===== src/rtl/vector_sequencer.sv =====
// vector_sequencer: walks a vector ROM one object at a time and hands the
// offset-adjusted points to a drawer through a valid/ready handshake.
// Optional build macro VECSEQ_CLIP_EN: offset additions saturate at 255
// instead of wrapping modulo 256.
module vector_sequencer #(
    parameter int ADDRESSWIDTH = 16,
    parameter int DATAWIDTH    = 18,
    parameter int NOBJ         = 4,
    parameter logic [NOBJ*ADDRESSWIDTH-1:0] BASE = {16'd54, 16'd48, 16'd42, 16'd0},
    parameter int MAXLEN       = 64
) (
    input  logic                    clk,
    input  logic                    rst_n,
    input  logic                    start,
    input  logic [NOBJ-1:0]         obj_en,
    input  logic [NOBJ*8-1:0]       off_x,
    input  logic [NOBJ*8-1:0]       off_y,
    output logic [ADDRESSWIDTH-1:0] rom_addr,
    input  logic [DATAWIDTH-1:0]    rom_data,
    output logic [7:0]              vec_x,
    output logic [7:0]              vec_y,
    output logic                    vec_line,
    output logic                    vec_pos,
    output logic                    vec_valid,
    input  logic                    vec_ready,
    output logic                    busy,
    output logic                    frame_done,
    output logic                    err
);

    localparam int OBJW = (NOBJ > 1) ? $clog2(NOBJ) : 1;
    localparam int CNTW = $clog2(MAXLEN + 1);

    typedef enum logic [1:0] {IDLE, FETCH, EMIT, DONE} state_t;

    state_t                  state_q, state_d;
    logic [NOBJ-1:0]         en_q, en_d;
    logic [OBJW-1:0]         obj_q, obj_d;
    logic [CNTW-1:0]         cnt_q, cnt_d;
    logic [ADDRESSWIDTH-1:0] addr_d;
    logic [7:0]              x_d, y_d;
    logic                    line_d, pos_d, valid_d, busy_d, done_d, err_d;

    logic [7:0]              ent_x, ent_y, ox, oy, sum_x, sum_y;
    logic                    ent_line, ent_pos, ent_end;
    logic [NOBJ-1:0]         rest;
    logic [OBJW:0]           first_pick, next_pick;

    // Lowest set bit of a mask as {found, index}.
    function automatic logic [OBJW:0] lowest(input logic [NOBJ-1:0] m);
        logic [OBJW:0] r;
        r = '0;
        for (int unsigned i = 0; i < NOBJ; i++) begin
            if (m[i] && !r[OBJW]) r = {1'b1, OBJW'(i)};
        end
        return r;
    endfunction

    function automatic logic [ADDRESSWIDTH-1:0] base_of(input logic [OBJW-1:0] idx);
        return BASE[idx*ADDRESSWIDTH +: ADDRESSWIDTH];
    endfunction

    function automatic logic [7:0] add_off(input logic [7:0] a, input logic [7:0] b);
        logic [8:0] s;
        s = {1'b0, a} + {1'b0, b};
`ifdef VECSEQ_CLIP_EN
        return s[8] ? 8'hFF : s[7:0];
`else
        return s[7:0];
`endif
    endfunction

    // Decode the current ROM word and select the current object's offsets.
    always_comb begin
        ent_x      = rom_data[DATAWIDTH-1 -: 8];
        ent_y      = rom_data[DATAWIDTH-9 -: 8];
        ent_line   = rom_data[1];
        ent_pos    = rom_data[0];
        ent_end    = (ent_line && ent_pos) || (rom_data == '0);
        ox         = off_x[obj_q*8 +: 8];
        oy         = off_y[obj_q*8 +: 8];
        sum_x      = add_off(ent_x, ox);
        sum_y      = add_off(ent_y, oy);
        rest       = en_q;
        rest[obj_q] = 1'b0;
        first_pick = lowest(obj_en);
        next_pick  = lowest(rest);
    end

    // Next-state and next-output logic.
    always_comb begin
        state_d = state_q;
        en_d    = en_q;
        obj_d   = obj_q;
        cnt_d   = cnt_q;
        addr_d  = rom_addr;
        x_d     = vec_x;
        y_d     = vec_y;
        line_d  = vec_line;
        pos_d   = vec_pos;
        valid_d = vec_valid;
        busy_d  = busy;
        done_d  = 1'b0;
        err_d   = err;
        case (state_q)
            IDLE: begin
                // frame_done high means DONE was just left; a start in that
                // cycle belongs to the finished frame and is dropped.
                if (start && !frame_done) begin
                    en_d   = obj_en;
                    busy_d = 1'b1;
                    err_d  = 1'b0;
                    cnt_d  = '0;
                    if (first_pick[OBJW]) begin
                        obj_d   = first_pick[OBJW-1:0];
                        addr_d  = base_of(first_pick[OBJW-1:0]);
                        state_d = FETCH;
                    end else begin
                        state_d = DONE;
                    end
                end
            end
            FETCH: begin
                if (ent_end || cnt_q == CNTW'(MAXLEN)) begin
                    if (!ent_end) err_d = 1'b1;
                    en_d[obj_q] = 1'b0;
                    cnt_d       = '0;
                    if (next_pick[OBJW]) begin
                        obj_d  = next_pick[OBJW-1:0];
                        addr_d = base_of(next_pick[OBJW-1:0]);
                    end else begin
                        state_d = DONE;
                    end
                end else begin
                    x_d     = sum_x;
                    y_d     = sum_y;
                    line_d  = ent_line;
                    pos_d   = ent_pos;
                    valid_d = 1'b1;
                    state_d = EMIT;
                end
            end
            EMIT: begin
                if (vec_ready) begin
                    valid_d = 1'b0;
                    addr_d  = rom_addr + ADDRESSWIDTH'(1);
                    cnt_d   = cnt_q + CNTW'(1);
                    state_d = FETCH;
                end
            end
            DONE: begin
                done_d  = 1'b1;
                busy_d  = 1'b0;
                state_d = IDLE;
            end
            default: state_d = IDLE;
        endcase
    end

    // State register.
    always_ff @(posedge clk) begin
        if (!rst_n) state_q <= IDLE;
        else        state_q <= state_d;
    end

    // Datapath and output registers.
    always_ff @(posedge clk) begin
        if (!rst_n) begin
            en_q       <= '0;
            obj_q      <= '0;
            cnt_q      <= '0;
            rom_addr   <= '0;
            vec_x      <= '0;
            vec_y      <= '0;
            vec_line   <= 1'b0;
            vec_pos    <= 1'b0;
            vec_valid  <= 1'b0;
            busy       <= 1'b0;
            frame_done <= 1'b0;
            err        <= 1'b0;
        end else begin
            en_q       <= en_d;
            obj_q      <= obj_d;
            cnt_q      <= cnt_d;
            rom_addr   <= addr_d;
            vec_x      <= x_d;
            vec_y      <= y_d;
            vec_line   <= line_d;
            vec_pos    <= pos_d;
            vec_valid  <= valid_d;
            busy       <= busy_d;
            frame_done <= done_d;
            err        <= err_d;
        end
    end

endmodule


===== config.mk =====
export PLATFORM = asap7
export DESIGN_NAME = vector_sequencer
export DESIGN_NICKNAME = d
export VERILOG_FILES = /design/src/rtl/vector_sequencer.sv
export SDC_FILE = /design/constraint.sdc
export NUM_CORES = 1
export LEC_CHECK = 0
export ABC_AREA = 1
export BUFFER_PORTS_ARGS = -buffer_cell BUFx2_ASAP7_75t_R
export CORE_ASPECT_RATIO = 0.7
export CORE_MARGIN = 2
export CORE_UTILIZATION = 35
export CORNER = BC
export CTS_BUF_LIST = BUFx16f_ASAP7_75t_R
export DETAILED_ROUTE_END_ITERATION = 7
export PLACE_DENSITY_LB_ADDON = 0.2
export SKIP_CTS_REPAIR_TIMING = 1
export SLEW_MARGIN = 5
export SYNTH_ARGS = -nofsm -noshare
export SYNTH_HDL_FRONTEND = slang
export SYNTH_SLANG_ARGS = --single-unit
export TNS_END_PERCENT = 5

===== constraint.sdc =====
# times in ps, capacitances in fF
create_clock -name clk -period 280 [get_ports clk]
set_input_delay 14 -clock clk [delete_from_list [all_inputs] [get_ports clk]]
set_output_delay 14 -clock clk [all_outputs]
set_load 3 [all_outputs]

==> metrics.txt, run 1 <==
run status=finished, violations left; violations in the final reports=negative setup slack; capturing element type of the critical path=register; number of pins with negative max-slew slack in the final report=0; detailed-route wire length=1890 µm; area growth from synthesis to layout=22.3%; maximum clock path buffer count=2; net count after synthesis=691; maximum number of pins on one net before global-route repair=27; Synth cell types=35; Port Buf Inserts=127; final setup TNS=-0.260 ps; transition time of the tightest slew-check pin=131 ps; post-route clock period utilization=100%; Crit Path Class=register to register; drt drc=0; average size of a mapped cell=0.114 µm²; wire length of the first global-routing pass=2870 µm; predominant post-synthesis flop cell=DFFHQNx1_ASAP7_75t_R; register share of total power=25.6%; highest ir drop seen on vdd=6.79 mV; Placed Area=80.1 µm²; library cell used as clock root buffer=BUFx16f_ASAP7_75t_R; TritonCTS Buffers=5; clock tree from TritonCTS=done; total of endpoints with negative setup slack in the final report=1; number of nets at the end of the flow=837; type of element launching the critical path=register; post-placement setup slack=-12.5 ps; clock network fraction of design power=23.6%; average vias per placed instance=6.94; number of H-tree levels=2; vias in the first global route=5,296; launch point of the worst hold path=obj_en[1]; worst setup slack for register-to-register paths=-0.3 ps; Post-DRT Antenna Nets=0; synthesized instance count=597; routability congestion estimate from global placement=0.573; number of iterations in the first detailed-routing pass=4; PwrDens=17,000 mW/mm²; clk sinks=53; antenna cell count=0; unrepaired setup endpoints after global routing=true; starting density of the core=36.2%; post-route clock skew=3.70 ps; total standard cell area after synthesis=68.1 µm²; chip width=20.7 µm; final HPWL from detailed placement=1580 µm; Clock Pin Slew Worst Setup and Hold Paths=11 ps; share of final-layout standard cells stronger than drive strength 1=35.2%; f_max=3570 MHz; Die Ht=15.7 µm; r2r startpoint=obj_q[0]; initial detailed-routing violation count=89; worst hold path endpoint=en_q[1]; per-cell routed wire length=2.28 µm; post-route setup slack=-0.260 ps; total routing resource utilization after global routing=6.95%; CP Data Arrival Time=308 ps; worst-path fanout max=5; core area=188 µm²; Gate power share=50.9%; IO Pins=128; grt total ovfl=0; depth of the most critical reg-to-reg path=12; most frequent standard cell in the layout excluding fill and tap cells=BUFx2_ASAP7_75t_R; kind of path behind the tightest hold check=input pin to register; top library cells by usage in the layout, fill and taps aside=130 x BUFx2_ASAP7_75t_R, 106 x INVx1_ASAP7_75t_R, 77 x NAND2x1_ASAP7_75t_R; register bit count reported by yosys=53; register area share after synthesis=22.7%; internal power contribution=0.843 mW; Max-Cap Viols=0; source-to-sink clock delay at the later pin of the worst-skew pair=36 ps; post-layout power=1.41 mW; endpoint of the lowest-slack register-to-register path=vec_y[5]; final standard cell area without fillers=83.3 µm²; hold path cells=3; count of yosys warnings during synthesis=1; Static Leakage=51.6 nW; Cell Rows=42; share of flip-flops with an asynchronous set or reset after synthesis=0%; Die ar.=324 µm²; hold violation count in the final report=0; relative max-transition margin=59.1%; Sw Pwr=0.571 mW; switching share of power=40.4%; via count of the routed design=5,743; required time at the worst-slack endpoint=308 ps; post-layout minimum cycle time=280 ps
==> cell families (layout without fill, tap and decap cells) <==
logic type               Yosys count  after routing  synth area share (%)
AO/OA/AOI/OAI                    193            193                  32.5
flip-flops                        53             53                  22.7
buffers and inverters            133            280                  10.4
XOR/XNOR                          20             20                  4.71
AND/OR/NAND/NOR                  193            193                  28.3
adder cells (fa/ha/maj)            5              5                  1.39
==> flip-flops by register name, summed over array words and instances, names as in the netlist <==
signal,count
rom_addr,16
state_q,2
obj_q,2
busy,1
vec_valid,1
err,1
vec_x,8
vec_line,1
frame_done,1
cnt_q,7
vec_pos,1
vec_y,8
en_q,4
==> layout make-up <==
| type | instances | area [µm²] |
|---|---|---|
| clock buffer | 6 | 1.92 |
| fill | 991 | 105 |
| timing repair buffer | 159 | 12.2 |
| tap | 84 | 2.45 |
| sequential | 53 | 15.5 |
| multi-input combinational | 411 | 45.8 |
| clock inverter | 2 | 0.233 |
| inverter | 113 | 5.25 |
==> stage by stage <==
step                      utilization [%]  hold WS, ps  cells
final                                44.3       0.0615    828
after global routing                 44.3         1.04    828
after CTS                            43.7        -3.80    818
after detailed placement             42.6         34.2    810
after global placement               42.6         33.7    810
after floorplan                         -         18.1    597
==> power by group through the flow <==
stage | clock (mW) | sequential, mW | combinational, mW
global route | 0.345 | 0.363 | 0.754
floorplan | 0 | 0.364 | 0.578
global placement | 0 | 0.370 | 0.693
CTS | 0.337 | 0.362 | 0.700
detailed placement | 0 | 0.370 | 0.699
finish | 0.333 | 0.362 | 0.719
==> per-layer routing <==
layer | GRT usage (%) | routed length [µm] | up-vias
M1 | - | - | 2212
M2 | 17.4 | 810 | 3091
M3 | 11.6 | 756 | 348
M4 | 2.86 | 216 | 90
M5 | 2.16 | 103 | 2
M6 | 0 | 0 | 0
M7 | 0 | 0 | -
==> cell usage after synthesis (5+ instances only) <==
library cell,instances,share of area [%]
AO21x1_ASAP7_75t_R,28,3.6
NOR3x1_ASAP7_75t_R,7,1.6
AND3x1_ASAP7_75t_R,5,0.64
AOI21x1_ASAP7_75t_R,67,11
AOI221x1_ASAP7_75t_R,5,1.5
AND2x2_ASAP7_75t_R,15,1.9
NOR2x2_ASAP7_75t_R,6,1.3
XOR2x2_ASAP7_75t_R,19,4.5
OA21x2_ASAP7_75t_R,34,5.1
INVx1_ASAP7_75t_R,106,6.8
NOR2x1_ASAP7_75t_R,51,6.5
OAI21x1_ASAP7_75t_R,36,6.2
NAND3x1_ASAP7_75t_R,20,4.7
AO22x1_ASAP7_75t_R,9,1.7
OR2x2_ASAP7_75t_R,6,0.77
AOI22x1_ASAP7_75t_R,9,1.9
DFFHQNx1_ASAP7_75t_R,53,23
BUFx2_ASAP7_75t_R,12,1.3
NAND2x1_ASAP7_75t_R,77,9.9
==> critical path: stages (launching register included) <==
cell,delay [ps]
DFFHQNx2_ASAP7_75t_R,58
BUFx6f_ASAP7_75t_R,21
NOR2x2_ASAP7_75t_R,12
AO22x2_ASAP7_75t_R,18
AOI221x1_ASAP7_75t_R,11
OR2x2_ASAP7_75t_R,21
FAx1_ASAP7_75t_R,25
FAx1_ASAP7_75t_R,25
INVx1_ASAP7_75t_R,17
NAND3x1_ASAP7_75t_R,10
AOI21x1_ASAP7_75t_R,14
XOR2x2_ASAP7_75t_R,27
OA21x2_ASAP7_75t_R,14
==> worst max path at each step <==
| stage | from | to | slack [ps] |
|---|---|---|---|
| after floorplan | obj_q[0] | vec_y[5] | -21 |
| after global placement | obj_q[0] | vec_y[5] | -4 |
| after detailed placement | obj_q[0] | vec_x[5] | -13 |
| after CTS | obj_q[0] | vec_x[5] | -9 |
| after global routing | obj_q[0] | vec_y[5] | -12 |
| final | obj_q[0] | vec_y[5] | -0.3 |
Power figures use the tool's default switching activity.
==> run 2: changes to the inputs <==
Settings changed: CTS_BUF_LIST BUFx16f_ASAP7_75t_R to default.
Clock period 280 ps to 285 ps, I/O delays scaled along.
==> metrics.txt, run 2 (synthesis results as in run 1) <==
run status=completed; Slowest Stage Delay on Critical Path=53 ps; post-layout minimum cycle time=284 ps; PwrDens=15,100 mW/mm²; clock tree from TritonCTS=done; source-to-sink clock delay at the later pin of the worst-skew pair=47 ps; vias in the first global route=5,149; Die ar.=324 µm²; detailed-route wire length=1880 µm; master of the slowest instance on the critical path=DFFHQNx2_ASAP7_75t_R; CP Data Arrival Time=326 ps; Fin Hold WS=0.322 ps; post-layout power=1.26 mW; relative max-transition margin=59.1%; via count of the routed design=5,722; busiest layer in global routing=M2; flip-flop count of the largest register, all copies and words added=16; core area=188 µm²; kind of path behind the tightest hold check=input pin to register; M4 Resource Use GR=2.53%; required time at the worst-slack endpoint=327 ps; area growth from synthesis to layout=22.0%; number of pins with negative max-slew slack in the final report=0; Crit Path Class=register to register; type of element launching the critical path=register; post-route clock skew=3.40 ps; clk sinks=53; transition time of the tightest slew-check pin=131 ps; Cell Rows=42; IO Pins=128; most frequent standard cell in the layout excluding fill and tap cells=BUFx2_ASAP7_75t_R; hold violation count in the final report=0; number of iterations in the first detailed-routing pass=4; starting density of the core=36.2%; average vias per placed instance=6.80; CP cell instances=BUFx6f > INVx6 > NOR2x2 > AO22x2 > AOI221x1 > OR2x2 > FAx1 > FAx1 > INVx1 > NAND3x1 > AOI21x1 > XOR2x2 > OA21x2; cell mode on critical path=FAx1_ASAP7_75t_R; initial detailed-routing violation count=100; maximum clock path buffer count=2; Max-Cap Viols=0; per-cell routed wire length=2.23 µm; share of final-layout standard cells stronger than drive strength 1=36.2%; TritonCTS Buffers=5; final HPWL from detailed placement=1580 µm; grt total ovfl=0; buffers and inverters on the worst path=3; Die Ht=15.7 µm; M2 track demand over resource=17.8%; Port Buf Inserts=127; number of fill cells in the layout=989; gate family responsible for the most delay along the worst path=compound AO/OA/AOI/OAI gates; capturing element type of the critical path=register; number of H-tree levels=2; unrepaired setup endpoints after global routing=true; Static Leakage=50.9 nW; wire length of the first global-routing pass=2830 µm; M3 global-route usage=11.1%; top register by number of flip-flops=rom_addr; highest ir drop seen on vdd=6.60 mV; worst-path fanout max=6; post-route clock period utilization=99.7%; chip width=20.7 µm; Clock Pin Slew Worst Setup and Hold Paths=24 ps; Post-DRT Antenna Nets=0; biggest registers after layout=rom_addr x16, vec_x x8, vec_y x8; maximum number of pins on one net before global-route repair=27; top library cells by usage in the layout, fill and taps aside=144 x BUFx2_ASAP7_75t_R, 106 x INVx1_ASAP7_75t_R, 77 x NAND2x1_ASAP7_75t_R; antenna cell count=0; f_max=3520 MHz; total of endpoints with negative setup slack in the final report=0; library cell used as clock root buffer=BUFx4_ASAP7_75t_R; drt drc=0; number of nets at the end of the flow=850; total routing resource utilization after global routing=6.86%; routability congestion estimate from global placement=0.580
==> run 2: cell types whose count changed in the layout (fill, tap and decap cells not counted) <==
cell,previous run,this run
BUFx4f_ASAP7_75t_R,0,1
AO22x1_ASAP7_75t_R,7,8
INVx3_ASAP7_75t_R,2,3
BUFx3_ASAP7_75t_R,26,25
INVx5_ASAP7_75t_R,2,3
BUFx6f_ASAP7_75t_R,3,2
BUFx2_ASAP7_75t_R,130,144
BUFx4_ASAP7_75t_R,0,5
INVx6_ASAP7_75t_R,3,1
AND2x2_ASAP7_75t_R,14,15
BUFx16f_ASAP7_75t_R,6,0
AND2x4_ASAP7_75t_R,1,0
BUFx24_ASAP7_75t_R,0,1
AO22x2_ASAP7_75t_R,2,1
==> run 2: worst min-delay path: cells and delay by family <==
kind / cells / cell delay (ps)
AND/OR/NAND/NOR: 1 / 8
buffers and inverters: 3 / 30
AO/OA/AOI/OAI: 1 / 7
==> run 2: layout make-up <==
cell class / instances / area, µm² / share of cell area (%)
Multi-Input combinational cell: 411 / 45.8 / 55.0
Sequential cell: 53 / 15.5 / 18.6
Timing Repair Buffer: 172 / 13.1 / 15.7
Inverter: 113 / 5.25 / 6.31
Tap cell: 84 / 2.45 / 2.95
Clock buffer: 6 / 0.948 / 1.14
Clock inverter: 2 / 0.175 / 0.210
==> run 2: per-layer routing <==
layer / share of wire [%] / routed length (µm) / vias up
M7: 0 / 0 / -
M6: 0 / 0 / 0
M5: 6.4 / 120 / 6
M4: 9.8 / 184 / 91
M3: 38 / 722 / 318
M2: 45 / 848 / 3069
M1: - / - / 2238
==> run 2: worst paths after layout <==
path | from | endpoint | slack (ps) | cells after the start
setup / recovery | obj_q[0] | vec_y[5] | 1 | 13
hold / removal | vec_ready | state_q[1] | 0.3 | 5
setup reg to reg | obj_q[0] | vec_y[5] | 1 | 13
hold reg to reg | err | err | 37 | 1
==> run 2: power breakdown <==
part / internal, mW / switching, mW
registers: 0.329 / 0.0216
logic: 0.295 / 0.410
clock network: 0.0941 / 0.106
total: 0.718 / 0.537
==> run 2: per-stage QoR <==
stage          setup TNS (ps)  setup slack, ps  util (%)  cells  area (µm²)
6_report                    0            0.962      44.2    841        83.1
5_1_grt                 -13.1            -7.12      44.2    841        83.1
2_1_floorplan           -32.8            -15.7         -    597        68.3
3_5_place_dp            -14.2            -8.78      42.6    810        80.1
4_1_cts                 -9.57            -5.41      43.2    818        81.2
3_3_place_gp                0            0.500      42.6    810        80.1
==> run 3: changes to the inputs <==
==> constraint.sdc (replaced) <==
# times in ps, capacitances in fF
create_clock -name clk -period 285 [get_ports clk]
set_input_delay 28.5 -clock clk [delete_from_list [all_inputs] [get_ports clk]]
set_output_delay 28.5 -clock clk [all_outputs]
set_load 3 [all_outputs]
==> metrics.txt, run 3 (synthesis results as in run 1) <==
post-route clock skew=4.79 ps; area growth from synthesis to layout=20.4%; antenna cell count=0; chip width=20.7 µm; Crit Path Class=register to register; Clock Pin Slew Worst Setup and Hold Paths=25 ps; most frequent standard cell in the layout excluding fill and tap cells=BUFx2_ASAP7_75t_R; clock tree from TritonCTS=done; CP Data Arrival Time=319 ps; PwrDens=15,200 mW/mm²; source-to-sink clock delay at the later pin of the worst-skew pair=48 ps; final standard cell area without fillers=82.0 µm²; IO Pins=128; share of final-layout standard cells stronger than drive strength 1=34.5%; buffers and inverters on the worst path=3; routability congestion estimate from global placement=0.571; final HPWL from detailed placement=1560 µm; drt drc=0; post-layout minimum cycle time=279 ps; initial detailed-routing violation count=68; TritonCTS Buffers=5; Static Leakage=49.8 nW; gate family responsible for the most delay along the worst path=compound AO/OA/AOI/OAI gates; flip-flop count of the largest register, all copies and words added=16; maximum clock path buffer count=2; type of element launching the critical path=register; worst-path fanout max=5; crit path from=obj_q[1]; unrepaired setup endpoints after global routing=true; worst setup slack for register-to-register paths=6 ps; required time at the worst-slack endpoint=325 ps; master of the slowest instance on the critical path=DFFHQNx1_ASAP7_75t_R; endpoint of the lowest-slack register-to-register path=vec_y[5]; post-route setup slack=5.60 ps; average vias per placed instance=6.68; kind of path behind the tightest hold check=input pin to register; number of pins with negative max-slew slack in the final report=0; Worst setup endpoint=vec_y[5]; biggest registers after layout=rom_addr x16, vec_x x8, vec_y x8; wire length of the first global-routing pass=2800 µm; Slowest Stage Delay on Critical Path=44 ps; r2r startpoint=obj_q[1]; highest ir drop seen on vdd=6.02 mV; number of nets at the end of the flow=834; number of iterations in the first detailed-routing pass=3; library cell used as clock root buffer=BUFx4_ASAP7_75t_R; total of endpoints with negative setup slack in the final report=0; capturing element type of the critical path=register; total routing resource utilization after global routing=6.77%; detailed-route wire length=1840 µm; CP Depth=13; depth of the most critical reg-to-reg path=13; clk sinks=53; f_max=3580 MHz; Die Ht=15.7 µm; starting density of the core=36.2%; relative max-transition margin=71.7%; cell mode on critical path=FAx1_ASAP7_75t_R; Cell Rows=42; number of H-tree levels=2; Max-Cap Viols=0; hold violation count in the final report=0; post-route clock period utilization=98.0%; via count of the routed design=5,513; Port Buf Inserts=127; CP cell instances=BUFx6f > INVx5 > NOR2x2 > AO22x1 > AOI221x1 > OR2x2 > FAx1 > FAx1 > INVx1 > NAND3x1 > AOI21x1 > XOR2x2 > OA21x2; vias in the first global route=5,164; run status=completed; post-placement setup slack=-5.13 ps; Post-DRT Antenna Nets=0; core area=188 µm²; Placed Area=80.1 µm²; transition time of the tightest slew-check pin=90.4 ps; per-cell routed wire length=2.23 µm; grt total ovfl=0; top register by number of flip-flops=rom_addr; top library cells by usage in the layout, fill and taps aside=131 x BUFx2_ASAP7_75t_R, 106 x INVx1_ASAP7_75t_R, 77 x NAND2x1_ASAP7_75t_R; maximum number of pins on one net before global-route repair=27; Fin Hold WS=1.20 ps; Die ar.=324 µm²
-- run 3: through the flow --
step	utilization [%]	TNS [ps]	total power [mW]	std cells
after detailed placement	42.6	-8.02	1.05	810
final	43.6	0	1.25	825
after global placement	42.6	0	1.05	810
after floorplan	-	-32.8	0.925	597
after global routing	43.6	-7.20	1.30	825
after CTS	43.3	-3.60	1.25	818
-- run 3: layer usage --
metal,routed length (µm),share of wire [%],vias to the layer above,global-route usage (%)
M2,827,45,2912,17.1
M6,0,0,0,0
M7,0,0,-,0
M3,724,39,313,11.3
M5,97,5.3,0,1.87
M4,193,10,82,2.92
M1,-,-,2206,-
-- run 3: final cells by class --
class / instances / area (µm²)
Fill cell: 996 / 106
Multi-Input combinational cell: 411 / 45.7
Sequential cell: 53 / 15.5
Inverter: 113 / 5.25
Clock buffer: 6 / 0.948
Tap cell: 84 / 2.45
Timing Repair Buffer: 156 / 11.8
Clock inverter: 2 / 0.423
-- run 3: worst register-to-register path, delay by kind of cell (launching register included) --
kind | cells | stage delay [ps]
compound gates | 4 | 65
simple gates | 3 | 44
buf+inv | 3 | 44
fa+ha+maj | 2 | 51
flops | 1 | 44
xor+xnor | 1 | 26
-- run 3: worst min-delay path by stage --
stage / endpoint / cells past startpoint / slack [ps] / start
after floorplan: en_q[1] / 2 / 33 / obj_en[1]
after global placement: err / 1 / 36 / err
after detailed placement: err / 1 / 37 / err
after CTS: vec_line / 2 / -5 / rom_data[1]
after global routing: err / 4 / 0.8 / start
final: err / 4 / 1 / start
-- run 3: power breakdown --
part           switching, mW  total (mW)  internal (mW)
sequential            0.0234       0.352          0.329
combinational          0.402       0.690          0.288
clock                  0.110       0.206         0.0959
